File: src/rtl/myla_drain_if.sv
// Wishbone classic bus between the myla_drain initiator and the analyzer's register port.
// The master modport is the initiator side; the slave modport is the responder side.
interface myla_drain_if #(
  parameter int unsigned DBITS = 16
);
  logic             cyc;
  logic             stb;
  logic             we;
  logic             adr;
  logic [DBITS-1:0] dat;
  logic             ack;

  modport master (
    output cyc,
    output stb,
    output we,
    output adr,
    input  dat,
    input  ack
  );

  modport slave (
    input  cyc,
    input  stb,
    input  we,
    input  adr,
    output dat,
    output ack
  );
endinterface

File: src/rtl/myla_drain.sv
// Wishbone initiator that drains the logic-analyzer capture queue onto a valid/ready stream.
// Optional bus timeout with sticky ERR_O is enabled by defining MYLA_DRAIN_TIMEOUT_EN.
module myla_drain #(
  parameter int unsigned DBITS    = 16,
  parameter int unsigned CBITS    = 16,
  parameter int unsigned POLL_DLY = 15,
  parameter logic        STAT_ADR = 1'b0,
  parameter logic        DATA_ADR = 1'b1,
  parameter int unsigned TIMEOUT  = 255
) (
  input  logic             CLK_I,
  input  logic             RES_I,
  input  logic             EN_I,
  myla_drain_if.master     bus,
  output logic [DBITS-1:0] SMP_O,
  output logic             SMP_VALID_O,
  input  logic             SMP_READY_I,
  output logic             OVF_O,
  output logic [CBITS-1:0] CNT_O,
  output logic             ERR_O
);

  // Status bits need DAT_I[1:0]; a zero timeout would abort every access.
  if (DBITS < 2 || CBITS == 0 || TIMEOUT == 0) begin : g_param_err
    $error("myla_drain: DBITS must be >= 2, CBITS and TIMEOUT must be non-zero");
  end

  localparam int unsigned PW = (POLL_DLY < 2) ? 1 : $clog2(POLL_DLY + 1);

  typedef enum logic [2:0] {
    StIdle,
    StStat,
    StWait,
    StRead,
    StPop,
    StOut
  } state_e;

  state_e           state_q, state_d;
  logic [PW-1:0]    poll_q, poll_d;
  logic [DBITS-1:0] smp_q, smp_d;
  logic [CBITS-1:0] cnt_q, cnt_d;
  logic             ovf_q, ovf_d;
  logic             cyc_q, cyc_d;
  logic             we_q, we_d;
  logic             adr_q, adr_d;
  logic             valid_q, valid_d;
  logic             bus_st;

`ifdef MYLA_DRAIN_TIMEOUT_EN
  localparam int unsigned TW = (TIMEOUT < 2) ? 1 : $clog2(TIMEOUT + 1);

  logic [TW-1:0] to_q, to_d;
  logic          err_q, err_d;
`endif

  assign bus_st = (state_q == StStat) || (state_q == StRead) || (state_q == StPop);

  always_comb begin
    state_d = state_q;
    poll_d  = poll_q;
    smp_d   = smp_q;
    cnt_d   = cnt_q;
    ovf_d   = ovf_q;

    unique case (state_q)
      StIdle: begin
        if (EN_I) state_d = StStat;
      end
      StStat: begin
        if (bus.ack) begin
          if (bus.dat[1]) ovf_d = 1'b1;
          if (!EN_I) begin
            state_d = StIdle;
          end else if (bus.dat[0]) begin
            state_d = StWait;
            poll_d  = PW'(POLL_DLY);
          end else begin
            state_d = StRead;
          end
        end
      end
      StWait: begin
        // Back-off lasts POLL_DLY cycles, never fewer than one.
        if (poll_q <= PW'(1)) begin
          state_d = EN_I ? StStat : StIdle;
          poll_d  = '0;
        end else begin
          poll_d = poll_q - PW'(1);
        end
      end
      StRead: begin
        if (bus.ack) begin
          smp_d   = bus.dat;
          state_d = StPop;
        end
      end
      StPop: begin
        if (bus.ack) state_d = StOut;
      end
      StOut: begin
        if (SMP_READY_I) begin
          cnt_d   = cnt_q + CBITS'(1);
          state_d = EN_I ? StStat : StIdle;
        end
      end
      default: state_d = StIdle;
    endcase

`ifdef MYLA_DRAIN_TIMEOUT_EN
    err_d = err_q;
    to_d  = to_q;
    if (bus_st && !bus.ack) begin
      if (to_q == TW'(TIMEOUT)) begin
        state_d = StIdle;
        err_d   = 1'b1;
      end else begin
        to_d = to_q + TW'(1);
      end
    end
    if (state_d != state_q) to_d = '0;
`endif

    // Bus qualifiers follow the next state so they are valid for the whole access.
    cyc_d   = (state_d == StStat) || (state_d == StRead) || (state_d == StPop);
    we_d    = (state_d == StPop);
    adr_d   = ((state_d == StRead) || (state_d == StPop)) ? DATA_ADR : STAT_ADR;
    valid_d = (state_d == StOut);
  end

  always_ff @(posedge CLK_I or posedge RES_I) begin
    if (RES_I) begin
      state_q <= StIdle;
      poll_q  <= '0;
      smp_q   <= '0;
      cnt_q   <= '0;
      ovf_q   <= 1'b0;
      cyc_q   <= 1'b0;
      we_q    <= 1'b0;
      adr_q   <= 1'b0;
      valid_q <= 1'b0;
    end else begin
      state_q <= state_d;
      poll_q  <= poll_d;
      smp_q   <= smp_d;
      cnt_q   <= cnt_d;
      ovf_q   <= ovf_d;
      cyc_q   <= cyc_d;
      we_q    <= we_d;
      adr_q   <= adr_d;
      valid_q <= valid_d;
    end
  end

`ifdef MYLA_DRAIN_TIMEOUT_EN
  always_ff @(posedge CLK_I or posedge RES_I) begin
    if (RES_I) begin
      to_q  <= '0;
      err_q <= 1'b0;
    end else begin
      to_q  <= to_d;
      err_q <= err_d;
    end
  end

  assign ERR_O = err_q;
`else
  assign ERR_O = 1'b0;
`endif

  // The responder's ack is registered, so masking the strobe with it gives one ack per request.
  assign bus.cyc = cyc_q;
  assign bus.stb = cyc_q & ~bus.ack;
  assign bus.we  = we_q;
  assign bus.adr = adr_q;

  assign SMP_O       = smp_q;
  assign SMP_VALID_O = valid_q;
  assign OVF_O       = ovf_q;
  assign CNT_O       = cnt_q;

endmodule

File: src/flat_wrapper.sv
// flat-port wrapper written by rule: the top's interface ports become plain ports
module myla_drain_flat 
#(
  parameter int unsigned DBITS    = 16,
  parameter int unsigned CBITS    = 16,
  parameter int unsigned POLL_DLY = 15,
  parameter logic        STAT_ADR = 1'b0,
  parameter logic        DATA_ADR = 1'b1,
  parameter int unsigned TIMEOUT  = 255
)
  (CLK_I, RES_I, EN_I, SMP_O, SMP_VALID_O, SMP_READY_I, OVF_O, CNT_O, ERR_O, bus_cyc, bus_stb, bus_we, bus_adr, bus_dat, bus_ack);
  myla_drain_if #(.DBITS(DBITS)) bus_i ();
  input  logic CLK_I;
  input  logic RES_I;
  input  logic EN_I;
  output logic [DBITS-1:0] SMP_O;
  output logic SMP_VALID_O;
  input  logic SMP_READY_I;
  output logic OVF_O;
  output logic [CBITS-1:0] CNT_O;
  output logic ERR_O;
  output wire logic [$bits(bus_i.cyc)-1:0] bus_cyc;
  output wire logic [$bits(bus_i.stb)-1:0] bus_stb;
  output wire logic [$bits(bus_i.we)-1:0] bus_we;
  output wire logic [$bits(bus_i.adr)-1:0] bus_adr;
  input wire logic [$bits(bus_i.dat)-1:0] bus_dat;
  input wire logic [$bits(bus_i.ack)-1:0] bus_ack;
  assign bus_cyc = bus_i.cyc;
  assign bus_stb = bus_i.stb;
  assign bus_we = bus_i.we;
  assign bus_adr = bus_i.adr;
  assign bus_i.dat = bus_dat;
  assign bus_i.ack = bus_ack;
  myla_drain #(.DBITS(DBITS), .CBITS(CBITS), .POLL_DLY(POLL_DLY), .STAT_ADR(STAT_ADR), .DATA_ADR(DATA_ADR), .TIMEOUT(TIMEOUT)) u_core (.CLK_I(CLK_I), .RES_I(RES_I), .EN_I(EN_I), .bus(bus_i), .SMP_O(SMP_O), .SMP_VALID_O(SMP_VALID_O), .SMP_READY_I(SMP_READY_I), .OVF_O(OVF_O), .CNT_O(CNT_O), .ERR_O(ERR_O));
endmodule
File: config.mk
export PLATFORM = ihp-sg13g2
export DESIGN_NAME = myla_drain_flat
export DESIGN_NICKNAME = d
export VERILOG_FILES = /design/src/rtl/myla_drain_if.sv /design/src/rtl/myla_drain.sv /design/src/flat_wrapper.sv
export SDC_FILE = /design/constraint.sdc
export NUM_CORES = 1
export LEC_CHECK = 0
export BUFFER_PORTS_ARGS = -buffer_cell sg13g2_buf_2
export CAP_MARGIN = 20
export CORE_UTILIZATION = 40
export CTS_CLUSTER_SIZE = 8
export DETAILED_ROUTE_END_ITERATION = 7
export PLACE_DENSITY = 0.68
export SYNTH_ARGS = -nofsm -noshare
export SYNTH_HDL_FRONTEND = slang
export SYNTH_SLANG_ARGS = --single-unit
File: constraint.sdc
create_clock -name CLK_I -period 0.97 [get_ports CLK_I]
set_input_delay 0.0485 -clock CLK_I [delete_from_list [all_inputs] [get_ports CLK_I]]
set_output_delay 0.0485 -clock CLK_I [all_outputs]
set_load 0.005 [all_outputs]
; ---- Word level (Yosys, flattened, before mapping)
; Index checks and enable logic that the tools add are counted.
[word_totals]
regBits = 44
in_bits = 21
out_inout_bits = 39
[classes]
add_sub_neg = 2
n_lt_le_gt_ge = 1
eq_ne = 12
muxes = 16
bitwise_logic = 2
n_reduce_logical = 9
[op_table]
columns = cell, count
row1 = $mux W3, 7
row2 = $pmux W3 S6, 1
row3 = $add A16 B1 Y16 const B, 1
row4 = $mux W4, 4
row5 = $eq A3 B3 Y1 const B, 4
row6 = $eq A3 B2 Y1 const B, 3
row7 = $pmux W4 S2, 1
row8 = $eq A3 B1 Y1 const B, 2
row9 = $ne A2 B2 Y1 const B, 3
row10 = $le A4 B1 Y1 const B, 1
row11 = $reduce_and A2 Y1, 2
row12 = $reduce_and A4 Y1, 1
row13 = $sub A4 B1 Y4 const B, 1
row14 = $logic_not A3 Y1, 1
row15 = $logic_or A1 B1 Y1, 3
row16 = $mux W1, 3
row17 = $reduce_and A3 Y1, 1
row18 = $reduce_bool A2 Y1, 1
row19 = $and A1 B1 Y1, 1
row20 = $not A1 Y1, 1

; ---- Logic depth before layout (Yosys ltp)
; Gate-level depths: netlist of the first run.
[logic_depth]
word_depth = 7
ltp_mapped = 6
mapped_depth_nobuf = 5

; ---- Least setup slack after synthesis of the first run
; Ideal clock, no wire load.
[synth_path]
path_kind = register -> register
startpoint = register u_core.state_q[1]
endpoint = register u_core.cnt_q[11], in the netlist u_core.CNT_O[11]
setup_ps = 123
t_arrival_ps = 879
t_required_ps = 847
slack_ps = -31
path_stages_with_launch = 6
path_buffers = 1
synth_period_minus_slack_ps = 1001
path_cell_list = dfrbpq_1 nand2b_2 nor4_2 buf_8 nand4_1 xnor2_1
[synth_between]
elab_chain_cells = 2
[synth_rtl]
columns = item, line
row1 = from (decl), myla_drain.sv:39  ; state_e state_q, state_d;
row2 = from (signal assigned), myla_drain.sv:133  ; state_q <= StIdle;
row3 = from (signal assigned), myla_drain.sv:143  ; state_q <= state_d;
row4 = $eq A3 B3 Y1, myla_drain.sv:66  ; unique case (state_q)
row5 = $reduce_and A2 Y1 (no line), n/a
row6 = to (signal assigned), myla_drain.sv:146  ; cnt_q <= cnt_d;
row7 = to (decl), myla_drain.sv:42  ; logic [CBITS-1:0] cnt_q, cnt_d;
; Every way passes these cells.
; A chain may end at the register's enable or synchronous reset.

; ---- Worst setup path after layout of the first run
[layout_path]
startpoint = register u_core.cnt_q[0], in the netlist u_core.CNT_O[0]
endpoint = register u_core.cnt_q[15], in the netlist u_core.CNT_O[15]
[layout_between]
elab_chain_cells = 1
[layout_rtl]
columns = item, line
row1 = $add A16 B1 Y16, myla_drain.sv:103  ; cnt_d = cnt_q + CBITS'(1);
; Every way passes these cells.

==> metrics.md, run 1 <==
| Metric | Value |
|---|---|
| Status | finished, violations left |
| Failing checks | setup timing |
| Multi-input logic area | about 1200 um2 |
| First drt pass iteration count | 4 |
| Yosys cell types | 31 |
| Hold Path Depth | 2 |
| Num Clock Sinks | 44 |
| # port buffers | between 50 and 60 |
| Xor and xnor fraction of the mapped netlist area | 6.733% |
| RSZ-0062 raised after global routing | yes |
| Final hold slack | approximately 0.011 ns |
| Initial Util | 41.25% |
| DP Worst Slack | -0.05934 ns |
| Synthesized area | 3449 um2 |
| HPWL after DPL | 4823 um |
| Syn Inst Count | roughly 150 |
| Hold Startpoint | bus_dat[6] |
| Initial drt markers | 85 |
| Num rows | 24 |
| Core Util, Final | between 50% and 60% |
| P&R area growth vs syn | 36.66% |
| Rel. slew slack | 91.64% |
| DRC | 0 |
| # fillers | between 400 and 500 |
| Initial antenna violation count | 0 |
| Compound-cell area share of the yosys netlist | 2.472% |
| Final max-slew violation count | 0 |
| DR WL/cell | 22.57 um |
| Simple-gate share of the synthesized area | approximately 16% |
| Final hold viol count | 0 |
| Net switching power | 1.217 mW |
| Most frequent cells in the layout | buf_2 (66), buf_1 (38), dfrbpq_1 (38) |
| Register bit total from synthesis | between 40 and 50 |
| Crit-path max FO | 8 |
| FMAX | just under 1000 MHz |
| Sequential cell area | 2166 um2 |
| Final antenna diode count | 0 |
| Worst path slowest cell | dfrbpq_2 |
| Max-Cap Viols | 0 |
| Avg Inst Size Synth | between 20 and 25 um2 |
| Period utilization | 106.7% |
| H-tree lvl count | 3 |
| Chip Width | 127.9 um |
| Critical path data required time | 1.08 ns |
| Setup-violating endpoint count in the final report | 8 |
| Via count | 1446 |
| Layout Nets | ~300 |
| Internal | 4.584 mW |
| Clk Latency, worst-skew pair | 0.23 ns |
| Share of layout cells above drive strength 1 | 36.43% |
| Largest net degree at the start of global routing | 9 |
| Peak VDD IR | ~6500 uV |
| Fin worst setup slack | -0.06483 ns |
| Worst Tran Pin Value | 0.2095 ns |
| Largest family of logic cells by synthesized area | simple AND/OR/NAND/NOR gates |
| Clock power frac | 13.7% |
| Total core area | roughly 8400 um2 |
| Mapped Nets | ~180 |
| Vias in the first global route | 1568 |
| First-pass GRT wire length | 9619 um |
| Static leakage | 257.1 nW |
| Tap Count | 0 |
| Io pins | 60 |
| Vias per inst | just over 5 |
| WHS Endpoint | u_core.SMP_O[6] |
| Max Clock Skew | approximately 0.0060 ns |
| Die Area | ~16000 um2 |
| TritonCTS buffer count | 9 |
| R2R Path End | u_core.CNT_O[15] |
| Post-synthesis sequential area ratio | 62.49% |
| Synth warn | 1 |
| R2R setup slack | -0.06 ns |
| Min Tclk post-route | 1.035 ns |
| P per Cell Area | roughly 1200 nW/um2 |
| Pins over their fanout limit | 0 |
| Cell mode on critical path | nand4_1 |
| Fin Setup TNS | -0.2336 ns |
| GRT Total Usage | approximately 5.4% |
| GRT Residual Overflow | 0 |
| CTS clk-pin slew, worst paths | 0.05 ns |
| Critical Path AT | ~1.1 ns |
| Worst path cell trace | nand4_1 > nor4_2 > buf_4 > nand4_1 > xnor2_1 |
| CTS tree | built |
| Reg power frac | 59.7% |
| Post-Route WL | roughly 6300 um |
| Final non-filler cell total | 280 |
| DIE HEIGHT | 127.9 um |
| Bufs on Longest Clock Path | 2 |
| Slowest stage delay, CP | 0.19 ns |
| Switching Share | 20.98% |
| CTS Root Cell | buf_4 |
| CP Capture Type | flip-flop |
| GPL Wtd Cong | 0.5211 |
| Placed Cells incl. Taps | 250 |
| CP Launch Type | flip-flop |
| Worst setup path category | flip-flop to flip-flop |
| Routed Antenna Nets | 0 |
| Commonest non-fill, non-tap cell in the layout | buf_2 |
| Cells on worst reg2reg path | 5 |
| Combinational share of power | 26.5% |
| RR Startpoint | u_core.CNT_O[0] |
| HP Class | input port to flip-flop |
| Mux contribution to synthesized area | 8.943% |
## kinds of logic (layout without fill, tap and decap cells)
family | count (synthesis) | after routing
AO/OA/AOI/OAI | 8 | 8
XOR/XNOR | 16 | 16
buffers and inverters | 12 | 138
flip-flops | 44 | 44
multiplexers | 17 | 17
other | 1 | 1
AND/OR/NAND/NOR | 56 | 56
## what timing repair did
item                       in CTS  in global routing
setup buffers                   5                  3
hold buffers                    0                  6
pin swaps                       4                  5
hold endpoints to repair        0                  6
setup endpoints to repair      26                 32
gates resized for setup         5                 14
## per-stage QoR
step,cell area (um2),power (mW)
after floorplan,3460,4.172
after global placement,4255,4.823
after detailed placement,4255,4.845
after CTS,4509,5.690
after global routing,4714,6.074
final,4714,5.802
## cell usage after synthesis
master,count,area [um2]
a21o_1,2,25.40
a21oi_1,3,27.22
a221oi_1,1,14.52
and2_1,4,36.29
and3_1,2,25.40
and4_1,2,29.03
and4_2,1,16.33
buf_1,1,7.258
buf_4,1,14.52
buf_8,2,47.17
dfrbpq_1,44,2156
inv_1,8,43.55
mux2_1,17,308.4
nand2_1,9,65.32
nand2b_1,4,36.29
nand2b_2,1,14.52
nand3_1,5,45.36
nand3b_1,1,12.70
nand4_1,6,65.32
nor2_1,6,43.55
nor2_2,1,10.89
nor2b_1,4,36.29
nor3_1,5,45.36
nor4_1,2,21.77
nor4_2,1,21.77
o21ai_1,2,18.14
or2_1,1,9.072
or3_1,1,12.70
tielo,1,7.258
xnor2_1,12,174.2
xor2_1,4,58.06
## worst max-delay path by stage
stage / start / to / slack, ns / depth (start not counted)
floorplan: u_core.state_q[1] / u_core.CNT_O[11] / -0.007 / 5
global placement: u_core.CNT_O[3] / u_core.CNT_O[15] / -0.01 / 5
detailed placement: u_core.CNT_O[3] / u_core.CNT_O[15] / -0.06 / 5
CTS: u_core.CNT_O[3] / u_core.CNT_O[15] / -0.06 / 5
global route: u_core.CNT_O[0] / u_core.CNT_O[15] / -0.17 / 5
finish: u_core.CNT_O[0] / u_core.CNT_O[15] / -0.06 / 5
## registers in the layout, indices dropped and copies added, names as in the netlist
name	flops
u_core.bus.we	1
u_core.SMP_VALID_O	1
u_core.OVF_O	1
u_core.SMP_O	16
u_core.state_q	3
u_core.CNT_O	16
u_core.bus.cyc	1
u_core.bus.adr	1
u_core.poll_q	4
## worst max-delay path: cells and delay by family (launching register included)
kind | cells | cell delay, ns
AND/OR/NAND/NOR | 3 | 0.45
XOR/XNOR | 1 | 0.12
buffers and inverters | 1 | 0.16
flip-flops | 1 | 0.19
## cell type report
class	instances	area share, %
inverter	8	0.9623
clock buffer	12	3.233
tie	1	0.1540
multi-input combinational	97	25.94
clock inverter	4	0.4619
timing repair buffer	114	23.29
sequential	44	45.96
## layer usage
layer | track usage (%) | vias to the layer above | routed length (um) | share of wire [%]
Metal5 | 0 | - | 0 | 0
Metal1 | - | 810 | - | -
Metal3 | 8.511 | 8 | 2789 | 44
Metal2 | 13.77 | 628 | 3496 | 55
Metal4 | 0 | 0 | 34 | 0.54
## power groups by stage
| stage | Sequential, mW | Clock, mW | Combinational (mW) |
|---|---|---|---|
| 4_1_cts | 3.46 | 0.822 | 1.41 |
| 3_5_place_dp | 3.48 | 0 | 1.36 |
| 2_1_floorplan | 3.49 | 0 | 0.683 |
| 6_report | 3.47 | 0.797 | 1.54 |
| 5_1_grt | 3.51 | 0.880 | 1.68 |
| 3_3_place_gp | 3.47 | 0 | 1.36 |
No activity file was read; power rests on OpenSTA's default activity.
==> run 2, diff against run 1 <==
Settings changed: HOLD_SLACK_MARGIN set to 0.08.
==> metrics.md, run 2 (synthesis results as in run 1) <==
| Metric | Value |
|---|---|
| Final max-slew violation count | 0 (unchanged) |
| Vias per inst | 5.171 (+0.13%) |
| Pins over their fanout limit | 0 (unchanged) |
| FMAX | 970.9 MHz (+0.47%) |
| Die Area | 16350 um2 (unchanged) |
| HPWL after DPL | 4823 um (unchanged) |
| P per Cell Area | 1203 nW/um2 (-2.3%) |
| Post-Route WL | 6969 um (+10%) |
| Commonest non-fill, non-tap cell in the layout | buf_2 |
| Most frequent cells in the layout | buf_2 (67), buf_1 (38), dfrbpq_1 (38) |
| Crit-path max FO | 8 (unchanged) |
| GRT Total Usage | 5.907% (+0.49 points) |
| Static leakage | 250.7 nW (-2.5%) |
| Share of layout cells above drive strength 1 | 35.62% (-0.81 points) |
| Multi-input logic area | 1230 um2 (+0.59%) |
| Cells on worst reg2reg path | 5 (unchanged) |
| CTS tree | built |
| Initial Util | 41.25% (unchanged) |
| Power Total | 5.931 mW (+2.2%) |
| CP Capture Type | flip-flop |
| # port buffers | 58 (unchanged) |
| Switching Share | 21.73% (+0.75 points) |
| Min Tclk post-route | 1.030 ns (-0.004859 ns) |
| Initial antenna violation count | 0 (unchanged) |
| Reg power frac | 58.8% (-0.9 points) |
| Max Clock Skew | 0.005995 ns (+0.00001252 ns) |
| Layout Nets | 308 (+4.1%) |
| CTS clk-pin slew, worst paths | 0.05 ns (about the same) |
| Peak VDD IR | 6679 uV (+2.3%) |
| Via count | 1510 (+4.4%) |
| Num Clock Sinks | 44 (unchanged) |
| Worst Tran Pin Value | 0.2112 ns (+0.001673 ns) |
| Combinational share of power | 27.7% (+1.2 points) |
| # fillers | 431 (-5.5%) |
| H-tree lvl count | 3 (unchanged) |
| DP Worst Slack | -0.05934 ns (unchanged) |
| Clock power frac | 13.5% (-0.2 points) |
| Rel. slew slack | 91.58% (about the same) |
| Status | finished, violations left |
| Final antenna diode count | 0 (unchanged) |
| Bufs on Longest Clock Path | 2 (unchanged) |
| Fin worst setup slack | -0.05997 ns (+0.004859 ns) |
| Final hold viol count | 0 (unchanged) |
| Worst path cell trace | nand4_1 > nor4_2 > buf_4 > nand4_1 > xnor2_1 |
| Period utilization | 106.2% (-0.50 points) |
| Num rows | 24 (unchanged) |
| DIE HEIGHT | 127.9 um (unchanged) |
| Critical Path AT | 1.14 ns (about the same) |
| Total core area | 8361 um2 (unchanged) |
| Core Util, Final | 58.98% (+2.6 points) |
| Critical path data required time | 1.08 ns (about the same) |
| Placed Cells incl. Taps | 250 (unchanged) |
| TritonCTS buffer count | 9 (unchanged) |
| Tap Count | 0 (unchanged) |
| Setup-violating endpoint count in the final report | 9 (+1) |
| Worst setup path category | flip-flop to flip-flop |
| Worst path slowest cell | dfrbpq_2 |
| CTS Root Cell | buf_4 |
| Clk Latency, worst-skew pair | 0.23 ns (about the same) |
| Routed Antenna Nets | 0 (unchanged) |
| Failing checks | setup timing |
| Fin Setup TNS | -0.2381 ns (-0.004462 ns) |
| HP Class | input port to flip-flop |
| Max-Cap Viols | 0 (unchanged) |
| Sequential cell area | 2166 um2 (unchanged) |
| Initial drt markers | 141 (+66%) |
| First-pass GRT wire length | 10410 um (+8.2%) |
| CP Launch Type | flip-flop |
| Internal | 4.641 mW (+1.2%) |
| Cell mode on critical path | nand4_1 |
| Chip Width | 127.9 um (unchanged) |
| Io pins | 60 (unchanged) |
| RSZ-0062 raised after global routing | yes |
| DR WL/cell | 23.87 um (+5.7%) |
| First drt pass iteration count | 4 (unchanged) |
| Largest net degree at the start of global routing | 9 (unchanged) |
| Area after DPL | 4255 um2 (unchanged) |
| GPL Wtd Cong | 0.5211 (unchanged) |
| Final non-filler cell total | 292 (+4.3%) |
| Final instance area | 4932 um2 (+4.6%) |
| Final hold slack | 0.1268 ns (+0.1157 ns) |
| GRT Residual Overflow | 0 (unchanged) |
| Vias in the first global route | 1640 (+4.6%) |
| DRC | 0 (unchanged) |
| P&R area growth vs syn | 42.98% |
| Slowest stage delay, CP | 0.19 ns (about the same) |
| Net switching power | 1.289 mW (+5.9%) |
| Hold Path Depth | 4 (+2) |
run 2: power groups by stage:
| stage | combinational (mW) | sequential [mW] | clock, mW |
|---|---|---|---|
| 2_1_floorplan | 0.683 | 3.49 | 0 |
| 3_3_place_gp | 1.36 | 3.47 | 0 |
| 3_5_place_dp | 1.36 | 3.48 | 0 |
| 4_1_cts | 1.45 | 3.46 | 0.822 |
| 5_1_grt | 1.79 | 3.53 | 0.881 |
| 6_report | 1.65 | 3.49 | 0.799 |
run 2: worst paths after layout:
| check | start | to | slack [ns] |
|---|---|---|---|
| worst min register to register | u_core.CNT_O[15] | u_core.CNT_O[15] | 0.27 |
| worst max register to register | u_core.CNT_O[0] | u_core.CNT_O[15] | -0.06 |
| worst max-delay path | u_core.CNT_O[0] | u_core.CNT_O[15] | -0.06 |
| worst min-delay path | EN_I | u_core.state_q[1] | 0.13 |
| max in group asynchronous | RES_I | u_core.CNT_O[5] | 0.17 |
| min in group asynchronous | RES_I | u_core.SMP_O[11] | 0.46 |
run 2: critical path: cells and delay by family, from the launching register on:
kind	cells	cell delay, ns
XOR/XNOR	1	0.12
buffers and inverters	1	0.16
flip-flops	1	0.19
AND/OR/NAND/NOR	3	0.44
run 2: metal layers:
layer,GRT usage [%],wire length [um],vias up
Metal5,0,0,-
Metal4,0,68,0
Metal3,8.644,2833,16
Metal2,15.86,4067,663
Metal1,-,-,831
run 2: what timing repair did:
action                                 CTS  global route
pin swaps                                4             7
endpoints found under the hold margin   21             0
hold buffers                            17             0
setup buffers                            5             5
setup endpoints to repair               26            32
gates resized for setup                  5            18
run 2: cell type report:
type	instances	share of cell area (%)
Clock buffer	12	3.091
Clock inverter	4	0.4415
Inverter	8	0.9198
Multi-Input combinational cell	97	24.94
Sequential cell	44	43.93
Tie cell	1	0.1472
Timing Repair Buffer	126	26.53
==> run 3, diff against run 2 <==
Settings changed: ABC_AREA set to 1, PLACE_DENSITY 0.68 to 0.67.
==> metrics.md, run 3 <==
| Metric | Value |
|---|---|
| RSZ-0062 raised after global routing | yes |
| GRT Total Usage | 5.936% (+0.029 points) |
| DIE HEIGHT | 128.2 um (+0.25%) |
| Fin worst setup slack | -0.04638 ns (+0.01359 ns) |
| Post-Route WL | 6926 um (-0.62%) |
| Num rows | 24 (unchanged) |
| Failing checks | setup timing |
| Power Total | 5.671 mW (-4.4%) |
| Io pins | 60 (unchanged) |
| Routed Antenna Nets | 0 (unchanged) |
| Synth top cells by count | dfrbpq_1 (44), inv_1 (19), nand2_1 (19), mux2_1 (15), nand3_1 (15) |
| DRC | 0 (unchanged) |
| Peak VDD IR | 14840 uV (+120%) |
| Top-count cell post-synth | dfrbpq_1 |
| Setup-violating endpoint count in the final report | 9 (unchanged) |
| Final max-slew violation count | 0 (unchanged) |
| Total core area | 8404 um2 (+0.52%) |
| Final hold slack | 0.2835 ns (+0.1567 ns) |
| DR WL/cell | 22.27 um (-6.7%) |
| Period utilization | 104.8% (-1.4 points) |
| Crit-path max FO | 4 (-4) |
| Worst path slowest cell | dfrbpq_2 |
| Most frequent cells in the layout | buf_2 (65), dfrbpq_1 (40), buf_1 (33) |
| GRT Residual Overflow | 0 (unchanged) |
| CP Capture Type | flip-flop |
| CTS tree | built |
| Final antenna diode count | 0 (unchanged) |
| Die Area | 16430 um2 (+0.49%) |
| CTS clk-pin slew, worst paths | 0.04 ns (about the same) |
| Initial Util | 41.32% (+0.067 points) |
| Num Clock Sinks | 44 (unchanged) |
| Vias per inst | 5.055 (-2.3%) |
| Vias in the first global route | 1651 (+0.67%) |
| CTS Root Cell | buf_4 |
| Bufs on Longest Clock Path | 2 (unchanged) |
| Status | finished, violations left |
| Slowest stage delay, CP | 0.22 ns (+0.03 ns) |
| Pins over their fanout limit | 0 (unchanged) |
| Static leakage | 252.7 nW (+0.78%) |
| FMAX | 983.9 MHz (+1.3%) |
| Final hold viol count | 0 (unchanged) |
| TritonCTS buffer count | 9 (unchanged) |
| Max Clock Skew | 0.003061 ns (-0.002934 ns) |
| HPWL after DPL | 5025 um (+4.2%) |
| Rel. slew slack | 92.08% (+0.50 points) |
| Wire length on Metal3 | 2803 um (-1.1%) |
| Synthesized area | 3473 um2 (+0.68%) |
| Via count | 1572 (+4.1%) |
| First drt pass iteration count | 4 (unchanged) |
| Register bit total from synthesis | 44 (unchanged) |
| GPL Wtd Cong | 0.4728 (-9.3%) |
| Worst setup path category | flip-flop to flip-flop |
| Critical Path AT | 1.12 ns (-0.02 ns) |
| Share of layout cells above drive strength 1 | 35.37% (-0.25 points) |
| HP Class | flip-flop to flip-flop |
| Cell mode on critical path | nand3_1 |
| First-pass GRT wire length | 10400 um (-0.14%) |
| Initial drt markers | 92 (-35%) |
| H-tree lvl count | 3 (unchanged) |
| Mapped Nets | 198 (+13%) |
| Worst Tran Pin Value | 0.1987 ns (-0.01255 ns) |
| P per Cell Area | 1144 nW/um2 (-4.9%) |
| Initial antenna violation count | 0 (unchanged) |
| CP Launch Type | flip-flop |
| Cell family with most CP delay | simple AND/OR/NAND/NOR gates |
| Avg Inst Size Synth | 19.62 um2 (-12%) |
| DR WL Metal4 | 17 um (-75%) |
| Main synth FF type | dfrbpq_1 |
| Post-synth top area share | 62.07% (-0.42 points) |
| # port buffers | 58 (unchanged) |
| Worst path cell trace | buf_8 > nor2_2 > buf_1 > nand2_1 > nand3_1 > nor2_2 > nand3_1 > nand3_1 |
| Post-synthesis sequential area ratio | 62.07% (-0.42 points) |
| Synth warn | 1 (unchanged) |
| DRT Metal2 WL | 4105 um (+0.93%) |
| P&R area growth vs syn | 42.79% |
| Layout Nets | 327 (+6.2%) |
| Yosys cell types | 26 (-16%) |
| Commonest non-fill, non-tap cell in the layout | buf_2 |
| Critical path data required time | 1.08 ns (about the same) |
| Syn Inst Count | 177 (+15%) |
| Max-Cap Viols | 0 (unchanged) |
| Post-synth top area cell | dfrbpq_1 |
| Clk Latency, worst-skew pair | 0.23 ns (about the same) |
| Ranking of synthesized cells by area | dfrbpq_1 (62%), mux2_1 (7.8%), nand2_1 (4.0%) |
| Tap Count | 0 (unchanged) |
| Chip Width | 128.2 um (+0.25%) |
| Largest net degree at the start of global routing | 9 (unchanged) |
| CP Buf/Inv Count | 2 (+1) |
| Min Tclk post-route | 1.016 ns (-0.01359 ns) |
[run 3: final cells by class]
cell class	count	area, um2
Clock buffer	12	152.4
Clock inverter	4	21.77
Fill cell	433	3446
Inverter	20	130.6
Multi-Input combinational cell	109	1245
Sequential cell	44	2163
Tie cell	1	7.258
Timing Repair Buffer	121	1239
[run 3: cells by family after synthesis]
| kind of cell | count (synthesis) | synth area share [%] |
|---|---|---|
| flip-flops | 44 | 62.07 |
| AND/OR/NAND/NOR | 70 | 17.50 |
| buffers and inverters | 23 | 4.180 |
| XOR/XNOR | 12 | 5.016 |
| other | 1 | 0.2090 |
| multiplexers | 15 | 7.837 |
| AO/OA/AOI/OAI | 12 | 3.186 |
[run 3: per-stage QoR]
stage | TNS [ns] | worst slack (ns) | util (%) | cell area (um2) | instances
after global placement | -0.02903 | -0.02118 | 50.22 | 4220 | 265
after global routing | -1.162 | -0.1284 | 59.00 | 4959 | 311
after CTS | -0.002328 | -0.002328 | 56.93 | 4785 | 305
final | -0.1872 | -0.04638 | 59.00 | 4959 | 311
after floorplan | -0.006198 | -0.006198 | - | 3476 | 177
after detailed placement | -0.3489 | -0.02967 | 50.22 | 4220 | 265
[run 3: metal layers]
metal / share of wire (%) / GRT usage (%)
Metal2: 59 / 15.95
Metal3: 40 / 8.667
Metal4: 0.25 / 0
Metal5: 0 / 0
[run 3: power breakdown]
group          switching (mW)  internal [mW]
Clock                   0.403          0.388
Sequential              0.239           3.22
Combinational           0.611          0.811
Total                    1.25           4.42
[run 3: final timing paths]
kind / slack (ns) / depth (start not counted) / end / startpoint
setup / recovery: -0.05 / 8 / u_core.bus.cyc / u_core.state_q[2]
hold / removal: 0.28 / 1 / u_core.OVF_O / u_core.OVF_O
setup reg to reg: -0.05 / 8 / u_core.bus.cyc / u_core.state_q[2]
hold reg to reg: 0.28 / 1 / u_core.OVF_O / u_core.OVF_O
max in group asynchronous: 0.26 / 4 / u_core.SMP_O[3] / RES_I
min in group asynchronous: 0.45 / 3 / u_core.SMP_O[6] / RES_I
[run 3: worst reg2reg max path, delay by kind of cell, from the launching register on]
kind | cells | stage delay, ns
and+or+nand+nor | 6 | 0.51
DFF | 1 | 0.22
buffers and inverters | 2 | 0.16
[run 3: timing repair]
action                                  in CTS  in global routing
pin swaps                                    6                 13
resized for setup                            9                 25
hold buffers                                20                  0
endpoints found under the hold margin       21                  0
setup buffers                                4                  7
endpoints found under the setup margin      22                 34
